File: src/rtl/fetch_stage.sv
// IF stage with a single-outstanding req/gnt/rvalid fetch, a 1-entry stall buffer and the IF/ID register.
// Define FETCH_PERF_CNT_EN to add stall/flush performance counter outputs.
module fetch_stage #(
  parameter logic [31:0] BOOT_ADDR = 32'h0000_0000,
  parameter logic [31:0] NOP_INSTR = 32'h0000_0013
) (
  input  logic        clk,
  input  logic        reset,
  input  logic        stall_ip,
  input  logic        branch_taken_ip,
  input  logic [31:0] branch_target_ip,
  output logic        imem_req_op,
  output logic [31:0] imem_addr_op,
  input  logic        imem_gnt_ip,
  input  logic        imem_rvalid_ip,
  input  logic [31:0] imem_rdata_ip,
`ifdef FETCH_PERF_CNT_EN
  output logic [31:0] perf_stall_cnt_op,
  output logic [31:0] perf_flush_cnt_op,
`endif
  output logic        ID_valid_op,
  output logic [31:0] ID_instr_op,
  output logic [31:0] ID_pc_op
);

  typedef enum logic [1:0] {
    FETCH = 2'd0,
    WAIT  = 2'd1,
    HOLD  = 2'd2
  } state_t;

  state_t      state_q, state_d;
  logic [31:0] pc_q, pc_d;
  logic [31:0] req_pc_q, req_pc_d;
  logic        drop_q, drop_d;
  logic [31:0] buf_instr_q, buf_instr_d;
  logic [31:0] buf_pc_q, buf_pc_d;
  logic        id_valid_q, id_valid_d;
  logic [31:0] id_instr_q, id_instr_d;
  logic [31:0] id_pc_q, id_pc_d;
  logic        started_q, started_d;

  logic        load;
  logic [31:0] load_instr;
  logic [31:0] load_pc;

  // The first request is held off until one cycle after reset release.
  assign started_d    = 1'b1;
  assign imem_req_op  = (state_q == FETCH) && started_q && !branch_taken_ip;
  assign imem_addr_op = pc_q;
  assign ID_valid_op  = id_valid_q;
  assign ID_instr_op  = id_instr_q;
  assign ID_pc_op     = id_pc_q;

  always_comb begin
    state_d     = state_q;
    pc_d        = pc_q;
    req_pc_d    = req_pc_q;
    drop_d      = drop_q;
    buf_instr_d = buf_instr_q;
    buf_pc_d    = buf_pc_q;
    load        = 1'b0;
    load_instr  = NOP_INSTR;
    load_pc     = id_pc_q;

    if (branch_taken_ip) begin
      // A redirect outranks stall: any in-flight or buffered fetch is stale.
      pc_d = branch_target_ip & ~32'd3;
      unique case (state_q)
        FETCH: state_d = FETCH;
        WAIT: begin
          if (imem_rvalid_ip) begin
            drop_d  = 1'b0;
            state_d = FETCH;
          end else begin
            drop_d = 1'b1;
          end
        end
        HOLD:    state_d = FETCH;
        default: state_d = FETCH;
      endcase
    end else begin
      unique case (state_q)
        FETCH: begin
          if (imem_req_op && imem_gnt_ip) begin
            req_pc_d = pc_q;
            pc_d     = pc_q + 32'd4;
            state_d  = WAIT;
          end
        end
        WAIT: begin
          if (imem_rvalid_ip) begin
            if (drop_q) begin
              drop_d  = 1'b0;
              state_d = FETCH;
            end else if (!stall_ip) begin
              load       = 1'b1;
              load_instr = imem_rdata_ip;
              load_pc    = req_pc_q;
              state_d    = FETCH;
            end else begin
              buf_instr_d = imem_rdata_ip;
              buf_pc_d    = req_pc_q;
              state_d     = HOLD;
            end
          end
        end
        HOLD: begin
          if (!stall_ip) begin
            load       = 1'b1;
            load_instr = buf_instr_q;
            load_pc    = buf_pc_q;
            state_d    = FETCH;
          end
        end
        default: state_d = FETCH;
      endcase
    end
  end

  // IF/ID register: a redirect always bubbles; otherwise load, bubble, or hold under stall.
  always_comb begin
    id_valid_d = id_valid_q;
    id_instr_d = id_instr_q;
    id_pc_d    = id_pc_q;
    if (branch_taken_ip) begin
      id_valid_d = 1'b0;
      id_instr_d = NOP_INSTR;
    end else if (load) begin
      id_valid_d = 1'b1;
      id_instr_d = load_instr;
      id_pc_d    = load_pc;
    end else if (!stall_ip) begin
      id_valid_d = 1'b0;
      id_instr_d = NOP_INSTR;
    end
  end

  always_ff @(posedge clk or negedge reset) begin
    if (!reset) begin
      state_q     <= FETCH;
      pc_q        <= BOOT_ADDR;
      req_pc_q    <= 32'd0;
      drop_q      <= 1'b0;
      buf_instr_q <= NOP_INSTR;
      buf_pc_q    <= 32'd0;
      id_valid_q  <= 1'b0;
      id_instr_q  <= NOP_INSTR;
      id_pc_q     <= 32'd0;
      started_q   <= 1'b0;
    end else begin
      state_q     <= state_d;
      pc_q        <= pc_d;
      req_pc_q    <= req_pc_d;
      drop_q      <= drop_d;
      buf_instr_q <= buf_instr_d;
      buf_pc_q    <= buf_pc_d;
      id_valid_q  <= id_valid_d;
      id_instr_q  <= id_instr_d;
      id_pc_q     <= id_pc_d;
      started_q   <= started_d;
    end
  end

`ifdef FETCH_PERF_CNT_EN
  logic [31:0] perf_stall_cnt_q, perf_stall_cnt_d;
  logic [31:0] perf_flush_cnt_q, perf_flush_cnt_d;

  always_comb begin
    perf_stall_cnt_d = perf_stall_cnt_q;
    perf_flush_cnt_d = perf_flush_cnt_q;
    if (stall_ip && id_valid_q) perf_stall_cnt_d = perf_stall_cnt_q + 32'd1;
    if (branch_taken_ip)        perf_flush_cnt_d = perf_flush_cnt_q + 32'd1;
  end

  always_ff @(posedge clk or negedge reset) begin
    if (!reset) begin
      perf_stall_cnt_q <= 32'd0;
      perf_flush_cnt_q <= 32'd0;
    end else begin
      perf_stall_cnt_q <= perf_stall_cnt_d;
      perf_flush_cnt_q <= perf_flush_cnt_d;
    end
  end

  assign perf_stall_cnt_op = perf_stall_cnt_q;
  assign perf_flush_cnt_op = perf_flush_cnt_q;
`endif

endmodule
File: config.mk
export PLATFORM = ihp-sg13g2
export DESIGN_NAME = fetch_stage
export DESIGN_NICKNAME = d
export VERILOG_FILES = /design/src/rtl/fetch_stage.sv
export SDC_FILE = /design/constraint.sdc
export NUM_CORES = 1
export LEC_CHECK = 0
export ABC_CLOCK_PERIOD_IN_PS = 1600
export BUFFER_PORTS_ARGS = -buffer_cell sg13g2_buf_2
export CORE_ASPECT_RATIO = 1.4
export CORE_MARGIN = 20
export CORE_UTILIZATION = 30
export DETAILED_ROUTE_END_ITERATION = 16
export PLACE_DENSITY = 0.52
export SLEW_MARGIN = 40
export SYNTH_ARGS = -nofsm -noshare
export SYNTH_HDL_FRONTEND = slang
export SYNTH_SLANG_ARGS = --single-unit
File: constraint.sdc
create_clock -name clk -period 1.6 [get_ports clk]
set_input_delay 0.16 -clock clk [delete_from_list [all_inputs] [get_ports clk]]
set_output_delay 0.16 -clock clk [all_outputs]
set_load 0.1 [all_outputs]
==> qor.txt, run 1 <==
Placed Instance Area -> 17400 sq um
CP Max Fanout -> 7
P_leak -> 2070 nW
Clock sinks -> 189
Critical Path AT -> 1.69 ns
CP Data Required Time -> 1.86 ns
# rows -> 70
FF-to-FF Start -> imem_addr_op[2]
Metal3 WL post-DR -> 15200 microns
PD cells -> 784 nW/um^2
Crit Path Class -> reg -> reg
Clk root buf -> buf_8
Area Growth Syn to Fin -> 28.3%
Commonest cells after routing, fill and taps aside -> dfrbpq_1, buf_2, mux2_1
Synth Register Bits -> 189
CP endpoint -> imem_addr_op[24]
Failing checks -> max-fanout violations
Clock latency on the worst-skew pair -> 0.38 ns
Drt pass-1 iters -> 4
Postcts setup bufs -> 0
Seq/Total Area, Yosys -> 59.7%
NumNets Final -> 1118
Starting Density -> 30.5%
Startpoint types -> flop
Final period util -> 89.1%
Metal4 wire length -> 483 microns
Worst setup startpoint -> imem_addr_op[2]
Tot GR Track Use -> 6.19%
Final Hold Vio Count -> 0
Initial antenna violation count -> 0
MaxCap Viol Count -> 0
Period minus WS final -> 1.43 ns
R2R depth -> 7
Setup Skew -> 0.00483 ns
First-pass GRT wire length -> 50000 microns
Register area -> 9270 sq um
Number of global-route vias before repair -> 6921
Final setup vio count -> 0
Metal2 Wirelength -> 17200 microns
FF-to-FF End -> imem_addr_op[24]
CTS tree -> built
Peak VDD IR -> 0.0148 V
Multi-input gate area -> 5680 sq um
Number of well taps -> 0
Core Region -> 50800 sq um
Largest net degree at the start of global routing -> 17
Post-synthesis cell type count -> 30
Die X -> 232 microns
Mapped Cells -> 715
Drt initial violations -> 248
Setup TNS -> 0 ns
Top Ports -> 168
Drt total wl -> 32900 microns
Vias per Instance -> 5.93
Worst-Margin Slew -> 0.347 ns
Finished Cell Area -> 19900 sq um
Pins over their fanout limit -> 1
Post-synthesis average cell area -> 21.7 sq um
Diode count -> 0
Wire per inst -> 31.4 microns
Relative max-transition margin -> 86.2%
Critical Path Sink Type -> flop
FF-to-FF setup slack -> 0.17 ns
DRC violations left -> 0
H-tree lvl count -> 5
Port buffer count -> 161
Clock-pin transition on the worst setup and hold timing paths -> 0.03 ns
Post-Synthesis Cell Area -> 15500 sq um
Fillers -> 3095
Achievable Freq -> 701 MHz
Most common cell after layout, fill and taps aside -> dfrbpq_1
CTS buffer count -> 49
Die H -> 309 microns
Pins Over Slew Limit -> 0
Post-route ant nets -> 0
Via count -> 6219
GRT overflow -> 0
Synth warn -> 1
Hold Path Class -> in -> reg
Share of cells above drive strength 1 -> 23.0%
Die area -> 71800 sq um
Outcome -> finished, violations left
Longest Clk Path Bufs -> 3
Final GP Congestion -> 0.521
Final HPWL DP -> 25500 microns
Unrepaired setup endpoints after global routing -> no
-- cell families after synthesis --
group	synth area share [%]
other	0.0936
buffers and inverters	3.64
muxes	17.7
xor gates and xnor gates	2.15
DFF	59.7
AOI/OAI and AO/OA	6.34
and+or+nand+nor	10.4
-- worst min path at each step --
stage	start	cells after the start	end	slack (ns)
final	branch_target_ip[24]	4	imem_addr_op[24]	0.04
after global routing	branch_target_ip[24]	4	imem_addr_op[24]	0.01
after CTS	branch_target_ip[24]	4	imem_addr_op[24]	0.009
after detailed placement	drop_q	2	drop_q	0.29
after global placement	ID_valid_op	2	ID_valid_op	0.28
after floorplan	imem_rvalid_ip	1	drop_q	0.23
-- power by group --
group	internal [mW]	total, mW	switching, mW
Clock	2.97	4.43	1.46
Sequential	7.87	8.28	0.413
Combinational	1.06	2.90	1.83
-- final cells by class --
type / count / share of cell area, %
clock inverters: 3 / 0.0820
repair buffers: 336 / 16.9
clock buffers: 49 / 7.56
flip-flops and latches: 189 / 46.6
multi-input cells: 459 / 28.5
tie cells: 5 / 0.182
inverters: 8 / 0.219
-- flip-flops by register name, indices dropped and copies added (netlist names) --
register / cells
state_q: 2
imem_addr_op: 30
started_q: 1
buf_pc_q: 30
req_pc_q: 30
ID_valid_op: 1
drop_q: 1
ID_instr_op: 32
ID_pc_op: 30
buf_instr_q: 32
-- through the flow --
stage	power [mW]	hold slack, ns	worst slack (ns)	instances	util, %
finish	15.6	0.0364	0.174	1049	39.2
global route	16.2	0.0124	0.0414	1049	39.2
CTS	15.8	0.00922	0.139	1049	39.2
detailed placement	11.2	0.290	0.168	936	34.2
global placement	11.2	0.278	0.175	936	34.2
floorplan	10.4	0.232	0.0614	718	-
-- worst max-delay path, stage by stage, from the launching register on --
cell and delay (ns):
dfrbpq_2 0.23, nand3_1 0.14, nor4_2 0.23, buf_8 0.14, buf_1 0.15, nand4_1 0.20, o21ai_1 0.13, a21o_1 0.09
-- Yosys cell counts (all sizes together) --
| master | count | share of area (%) |
|---|---|---|
| nand3b | 1 | 0.082 |
| nand3 | 16 | 0.94 |
| xnor2 | 4 | 0.37 |
| inv | 8 | 0.28 |
| and2 | 4 | 0.23 |
| buf | 57 | 3.4 |
| and3 | 5 | 0.41 |
| nor2 | 14 | 0.65 |
| or3 | 5 | 0.41 |
| a21o | 3 | 0.25 |
| o21ai | 28 | 1.6 |
| tiehi | 1 | 0.047 |
| and4 | 1 | 0.094 |
| tielo | 1 | 0.047 |
| mux2 | 151 | 18 |
| a22oi | 32 | 2.2 |
| dfrbpq | 189 | 60 |
| xor2 | 19 | 1.8 |
| nand2 | 71 | 3.3 |
| nor2b | 39 | 2.3 |
| nor3 | 5 | 0.29 |
| nor4 | 4 | 0.42 |
| nand2b | 4 | 0.23 |
| a21oi | 38 | 2.2 |
| nand4 | 15 | 1.1 |
-- layer usage --
| metal | GRT usage (%) | vias to the layer above | share of wire, % |
|---|---|---|---|
| Metal1 | - | 3322 | - |
| Metal3 | 10.2 | 58 | 46 |
| Metal5 | 0 | - | 0 |
| Metal4 | 0 | 0 | 1.5 |
| Metal2 | 15.1 | 2839 | 52 |
-- timing repair --
action | CTS | global route
resized for setup | 0 | 0
hold buffers | 61 | 0
endpoints found under the hold margin | 94 | 0
Note: power is estimated with default switching activity, not from simulation.
==> inputs of run 2 (changes only) <==
--- a/config.mk
+++ b/config.mk
@@ -7,7 +7,6 @@
 export LEC_CHECK = 0
 export ABC_CLOCK_PERIOD_IN_PS = 1600
 export BUFFER_PORTS_ARGS = -buffer_cell sg13g2_buf_2
-export CORE_ASPECT_RATIO = 1.4
 export CORE_MARGIN = 20
 export CORE_UTILIZATION = 30
 export DETAILED_ROUTE_END_ITERATION = 16
==> run 2 against run 1 <==
  * The flow still finishes with violations (max-fanout violations)
  * Clock-buffer cell count is 2 higher
  * Flip-flop and latch count is the same
  * Critical path depth decreased by 1
  * Via count shrank 1.2%
  * Routed wire length rose by 2.2%
  * Final area up 0.76%
  * Largest power group unchanged
  * Highest routed layer unchanged
==> qor.txt, run 2 (synthesized netlist as in run 1, its figures left out) <==
Outcome -> finished, violations left
Failing checks -> max-fanout violations
Top cell by count, worst path -> buf_1
Register share of total power -> 52.9% (-0.2 points)
Sw Share -> 23.8% (+0.10 points)
PD cells -> 781 nW/um^2 (-0.44%)
Die X -> 267 microns (+15%)
FF-to-FF End -> ID_instr_op[29]
Area Growth Syn to Fin -> 29.3%
CP Data Required Time -> 1.84 ns (-0.02 ns)
Core Region -> 50600 sq um (-0.33%)
Final Hold Vio Count -> 0 (unchanged)
Share of cells above drive strength 1 -> 22.8% (-0.19 points)
Number of global-route vias before repair -> 6951 (+0.43%)
CTS buffer count -> 49 (unchanged)
Diode count -> 0 (unchanged)
R2R depth -> 6 (-1)
Clock power share -> 28.6% (+0.2 points)
First-pass GRT wire length -> 50800 microns (+1.7%)
Final HPWL DP -> 25300 microns (-0.52%)
Longest Clk Path Bufs -> 3 (unchanged)
CP Max Fanout -> 8 (+1)
Final GP Congestion -> 0.556 (+6.6%)
Port buffer count -> 161 (unchanged)
Fin Hold WS -> 0.0441 ns (+0.00770 ns)
GRT overflow -> 0 (unchanged)
Period minus WS final -> 1.40 ns (-0.0235 ns)
Startpoint types -> flop
Top Ports -> 168 (unchanged)
Tot GR Track Use -> 6.20% (+0.011 points)
Worst hold stages -> 4 (unchanged)
Crit path largest cell delay -> 0.26 ns (+0.03 ns)
Initial antenna violation count -> 0 (unchanged)
CP Cell Sequence -> nor2b_1 > buf_2 > buf_1 > buf_1 > a22oi_1 > a21oi_1
CTS tree -> built
Worst-Margin Slew -> 0.267 ns (-0.0803 ns)
Number of well taps -> 0 (unchanged)
Final WS setup -> 0.198 ns (+0.0235 ns)
Achievable Freq -> 713 MHz (+1.7%)
Hold_sp -> branch_target_ip[24]
Clk root buf -> buf_8
Die area -> 71500 sq um (-0.36%)
Pins over their fanout limit -> 1 (unchanged)
Register area -> 9270 sq um (unchanged)
Placed cells -> 945 (+0.96%)
Critical Path Sink Type -> flop
Critical Path AT -> 1.64 ns (-0.05 ns)
# rows -> 59 (-16%)
Starting Density -> 30.6% (+0.10 points)
Die H -> 267 microns (-13%)
H-tree lvl count -> 5 (unchanged)
Final Non-Filler Cells -> 1062 (+1.2%)
Post-route ant nets -> 0 (unchanged)
Setup WS pre-CTS -> 0.136 ns (-0.0324 ns)
Setup Skew -> 0.00799 ns (+0.00315 ns)
FF-to-FF setup slack -> 0.20 ns (+0.02 ns)
Relative max-transition margin -> 89.4% (+3.2 points)
Clock-pin transition on the worst setup and hold timing paths -> 0.03 ns (about the same)
Unrepaired setup endpoints after global routing -> no
Drt total wl -> 33600 microns (+2.2%)
Final setup vio count -> 0 (unchanged)
Multi-input gate area -> 5680 sq um (unchanged)
Worst Hold End -> imem_addr_op[24]
Comb power frac -> 18.5% (about the same)
Via count -> 6147 (-1.2%)
MaxCap Viol Count -> 0 (unchanged)
Slowest cell on crit path -> buf_1
Drt initial violations -> 225 (-9.3%)
Hold Path Class -> in -> reg
Crit Path Class -> reg -> reg
Wire per inst -> 31.7 microns (+0.96%)
Fillers -> 3058 (-1.2%)
Commonest cells after routing, fill and taps aside -> dfrbpq_1, buf_2, mux2_1
FF-to-FF Start -> state_q[1]
P_leak -> 2060 nW (-0.65%)
NumNets Final -> 1129 (+0.98%)
Final period util -> 87.6% (-1.5 points)
Clock latency on the worst-skew pair -> 0.38 ns (about the same)
DRC violations left -> 0 (unchanged)
Setup TNS -> 0 ns (unchanged)
Pins Over Slew Limit -> 0 (unchanged)
Vias per Instance -> 5.79 (-2.4%)
Drt pass-1 iters -> 4 (unchanged)
Clock sinks -> 189 (unchanged)
Peak VDD IR -> 0.0104 V (-29%)
Internal -> 11.9 mW (+0.18%)
Sw Pwr -> 3.73 mW (+0.75%)
Most common cell after layout, fill and taps aside -> dfrbpq_1
Largest net degree at the start of global routing -> 17 (unchanged)
## run 2: cell types whose count changed in the layout (fill, tap and decap cells not counted), sizes merged
cell / before / now
dlygate4sd3: 61 / 62
buf: 324 / 336
## run 2: critical path, delay by kind of cell, from the launching register on
kind / cells / cell delay (ns)
DFF: 1 / 0.25
and+or+nand+nor: 1 / 0.16
AOI/OAI and AO/OA: 2 / 0.18
buffers and inverters: 3 / 0.68
## run 2: repair_timing
item	in CTS	in global routing
endpoints found under the hold margin	94	0
hold buffers	62	0
setup endpoints to repair	0	2
gates resized for setup	0	0
setup buffers	0	1
## run 2: worst max path at each step
stage	start	end	cells after the start
after floorplan	imem_addr_op[10]	imem_addr_op[28]	6
after global placement	branch_taken_ip	imem_addr_op[27]	7
after detailed placement	imem_gnt_ip	imem_addr_op[29]	8
after CTS	started_q	imem_addr_op[29]	7
after global routing	state_q[1]	ID_instr_op[21]	6
final	state_q[1]	ID_instr_op[29]	6
## run 2: power groups by stage
stage          clock, mW  sequential, mW  combinational [mW]
2_1_floorplan          0            9.48               0.948
3_3_place_gp           0            8.34                2.83
3_5_place_dp           0            8.35                2.82
4_1_cts             4.58            8.30                2.93
5_1_grt             4.76            8.39                3.07
6_report            4.48            8.28                2.90
## run 2: per-stage QoR
stage	cell area [sq um]	power, mW	utilization (%)
after floorplan	15500	10.4	-
final	20100	15.7	39.6
after CTS	20000	15.8	39.6
after global routing	20100	16.2	39.6
after detailed placement	17500	11.2	34.6
after global placement	17500	11.2	34.6
## run 2: cell type report
cell class	count	area share [%]
inverters	8	0.217
tie cells	5	0.181
multi-input cells	459	28.3
clock buffers	51	7.57
repair buffers	347	17.4
flip-flops and latches	189	46.2
clock inverters	3	0.0814
## run 2: layer usage
layer	routed length, microns	vias to the layer above	track usage [%]
Metal1	-	3345	-
Metal2	17200	2779	14.1
Metal3	16300	23	10.9
Metal4	150	0	0
Metal5	0	-	0
==> inputs of run 3 (changes only) <==
--- a/config.mk
+++ b/config.mk
@@ -8,9 +8,9 @@
 export ABC_CLOCK_PERIOD_IN_PS = 1600
 export BUFFER_PORTS_ARGS = -buffer_cell sg13g2_buf_2
 export CORE_MARGIN = 20
-export CORE_UTILIZATION = 30
+export CORE_UTILIZATION = 40
 export DETAILED_ROUTE_END_ITERATION = 16
-export PLACE_DENSITY = 0.52
+export PLACE_DENSITY = 0.65
 export SLEW_MARGIN = 40
 export SYNTH_ARGS = -nofsm -noshare
 export SYNTH_HDL_FRONTEND = slang
==> run 3 against run 2 <==
  * Largest power group unchanged
  * Routed wire length shrank 6.8%
  * Fmax is 1.4% higher
  * Worst hold slack improved by 0.0070 ns
  * The run still ends with max-fanout violations unresolved
  * Global-route usage is 1.2 points higher
  * Critical endpoint is now imem_addr_op[23]
==> qor.txt, run 3 (synthesized netlist as in run 1, its figures left out) <==
Outcome -> finished, violations left
Failing checks -> max-fanout violations
Postcts setup bufs -> 0 (unchanged)
Vias per Instance -> 5.89 (+1.8%)
Pins Over Slew Limit -> 0 (unchanged)
Comb power frac -> 18.5% (about the same)
Cts repair resizes -> 0 (unchanged)
Initial antenna violation count -> 0 (unchanged)
CTS tree -> built
CTS buffer count -> 49 (unchanged)
Finished Cell Area -> 19900 sq um (-0.59%)
Startpoint types -> flop
Final GP Congestion -> 0.549 (-1.2%)
Port buffer count -> 161 (unchanged)
FF-to-FF End -> imem_addr_op[23]
CP endpoint -> imem_addr_op[23]
Die X -> 237 microns (-11%)
Clk root buf -> buf_8
Clock latency on the worst-skew pair -> 0.37 ns (about the same)
Placed cells -> 933 (-1.3%)
Hold Path Class -> in -> reg
Number of well taps -> 0 (unchanged)
Placed Instance Area -> 17400 sq um (-0.68%)
Clock power share -> 28.3% (-0.3 points)
Diode count -> 0 (unchanged)
Share of cells above drive strength 1 -> 23.0% (+0.19 points)
PD cells -> 782 nW/um^2 (+0.12%)
DRC violations left -> 0 (unchanged)
Most common cell after layout, fill and taps aside -> dfrbpq_1
Final core occ -> 52.7% (+13 points)
Worst setup startpoint -> imem_addr_op[3]
Final WS setup -> 0.217 ns (+0.0197 ns)
Wire per inst -> 29.9 microns (-5.6%)
H-tree lvl count -> 5 (unchanged)
Final period util -> 86.4% (-1.2 points)
Hold_buf cts -> 63 (+1.6%)
Commonest cells after routing, fill and taps aside -> dfrbpq_1, buf_2, mux2_1
Setup TNS -> 0 ns (unchanged)
CP Data Required Time -> 1.84 ns (about the same)
Core Region -> 37800 sq um (-25%)
Number of global-route vias before repair -> 6785 (-2.4%)
Final HPWL DP -> 23300 microns (-8.1%)
Die H -> 237 microns (-11%)
Tot GR Track Use -> 7.38% (+1.2 points)
Register share of total power -> 53.1% (+0.2 points)
Fillers -> 2010 (-34%)
GRT overflow -> 0 (unchanged)
Die area -> 56100 sq um (-21%)
Worst-Margin Slew -> 0.299 ns (+0.0320 ns)
Drt total wl -> 31400 microns (-6.8%)
Top Ports -> 168 (unchanged)
Critical Path AT -> 1.62 ns (-0.02 ns)
Pins over their fanout limit -> 1 (unchanged)
FF-to-FF setup slack -> 0.22 ns (+0.02 ns)
Crit Path Class -> reg -> reg
Fin Hold WS -> 0.0511 ns (+0.00703 ns)
P_leak -> 1280 nW (-38%)
Clock sinks -> 189 (unchanged)
Starting Density -> 41.0% (+10 points)
Total power -> 15.6 mW (-0.47%)
CP Max Fanout -> 8 (unchanged)
Achievable Freq -> 723 MHz (+1.4%)
Sw Share -> 23.5% (-0.29 points)
R2R depth -> 7 (+1)
Internal -> 11.9 mW (about the same)
NumNets Final -> 1117 (-1.1%)
Final Non-Filler Cells -> 1049 (-1.2%)
Final setup vio count -> 0 (unchanged)
Via count -> 6183 (+0.59%)
MaxCap Viol Count -> 0 (unchanged)
First-pass GRT wire length -> 47100 microns (-7.3%)
Relative max-transition margin -> 88.1% (-1.3 points)
FF-to-FF Start -> imem_addr_op[3]
Largest net degree at the start of global routing -> 17 (unchanged)
Setup WS pre-CTS -> 0.218 ns (+0.0819 ns)
Drt initial violations -> 237 (+5.3%)
Clock-pin transition on the worst setup and hold timing paths -> 0.03 ns (about the same)
Period minus WS final -> 1.38 ns (-0.0197 ns)
Final Hold Vio Count -> 0 (unchanged)
Setup Skew -> 0.00771 ns (-0.000275 ns)
Post-route ant nets -> 0 (unchanged)
Drt pass-1 iters -> 4 (unchanged)
Peak VDD IR -> 0.0126 V (+21%)
Sw Pwr -> 3.67 mW (-1.7%)
Critical Path Sink Type -> flop
Area Growth Syn to Fin -> 28.5%
# rows -> 51 (-14%)
Longest Clk Path Bufs -> 3 (unchanged)
Unrepaired setup endpoints after global routing -> no
-- run 3: changes by cell type in the layout (fill, tap and decap cells not counted), sizes merged --
cell,previous run,this run
dlygate4sd3,62,63
buf,336,322
-- run 3: layout make-up --
class / count / area [sq um] / share of cell area [%]
Clock buffer: 50 / 1510 / 7.58
Clock inverter: 3 / 16.3 / 0.0819
Inverter: 8 / 43.5 / 0.218
Multi-Input combinational cell: 459 / 5680 / 28.5
Sequential cell: 189 / 9270 / 46.5
Tie cell: 5 / 36.3 / 0.182
Timing Repair Buffer: 335 / 3380 / 17.0
-- run 3: worst min-delay path by stage --
stage                          from          endpoint  slack, ns  cells after the start
2_1_floorplan        imem_rvalid_ip            drop_q       0.23                      1
3_3_place_gp                 drop_q            drop_q       0.29                      2
3_5_place_dp         buf_instr_q[1]    buf_instr_q[1]       0.30                      2
4_1_cts        branch_target_ip[26]  imem_addr_op[26]       0.05                      4
5_1_grt        branch_target_ip[26]  imem_addr_op[26]       0.03                      4
6_report       branch_target_ip[26]  imem_addr_op[26]       0.05                      4
-- run 3: power groups by stage --
stage	Combinational (mW)	Sequential [mW]	Clock, mW
after floorplan	0.948	9.48	0
after global placement	2.80	8.33	0
after detailed placement	2.81	8.34	0
after CTS	2.92	8.30	4.49
after global routing	3.05	8.38	4.67
final	2.89	8.28	4.42
-- run 3: critical path: stages (launching register included) --
cell and delay, ns:
dfrbpq_2 0.21, nand3_1 0.15, nor4_2 0.16, buf_2 0.18
buf_1 0.17, nand4_1 0.14, xor2_1 0.13, o21ai_1 0.11
-- run 3: layer usage --
layer   part of all wire [%]  global-route usage [%]  wire (microns)  vias up
Metal1                     -                       -               -     3315
Metal2                    52                    17.3           16400     2798
Metal3                    46                    12.6           14500       70
Metal4                   1.3                   0.133             393        0
Metal5                     0                       0               0        -
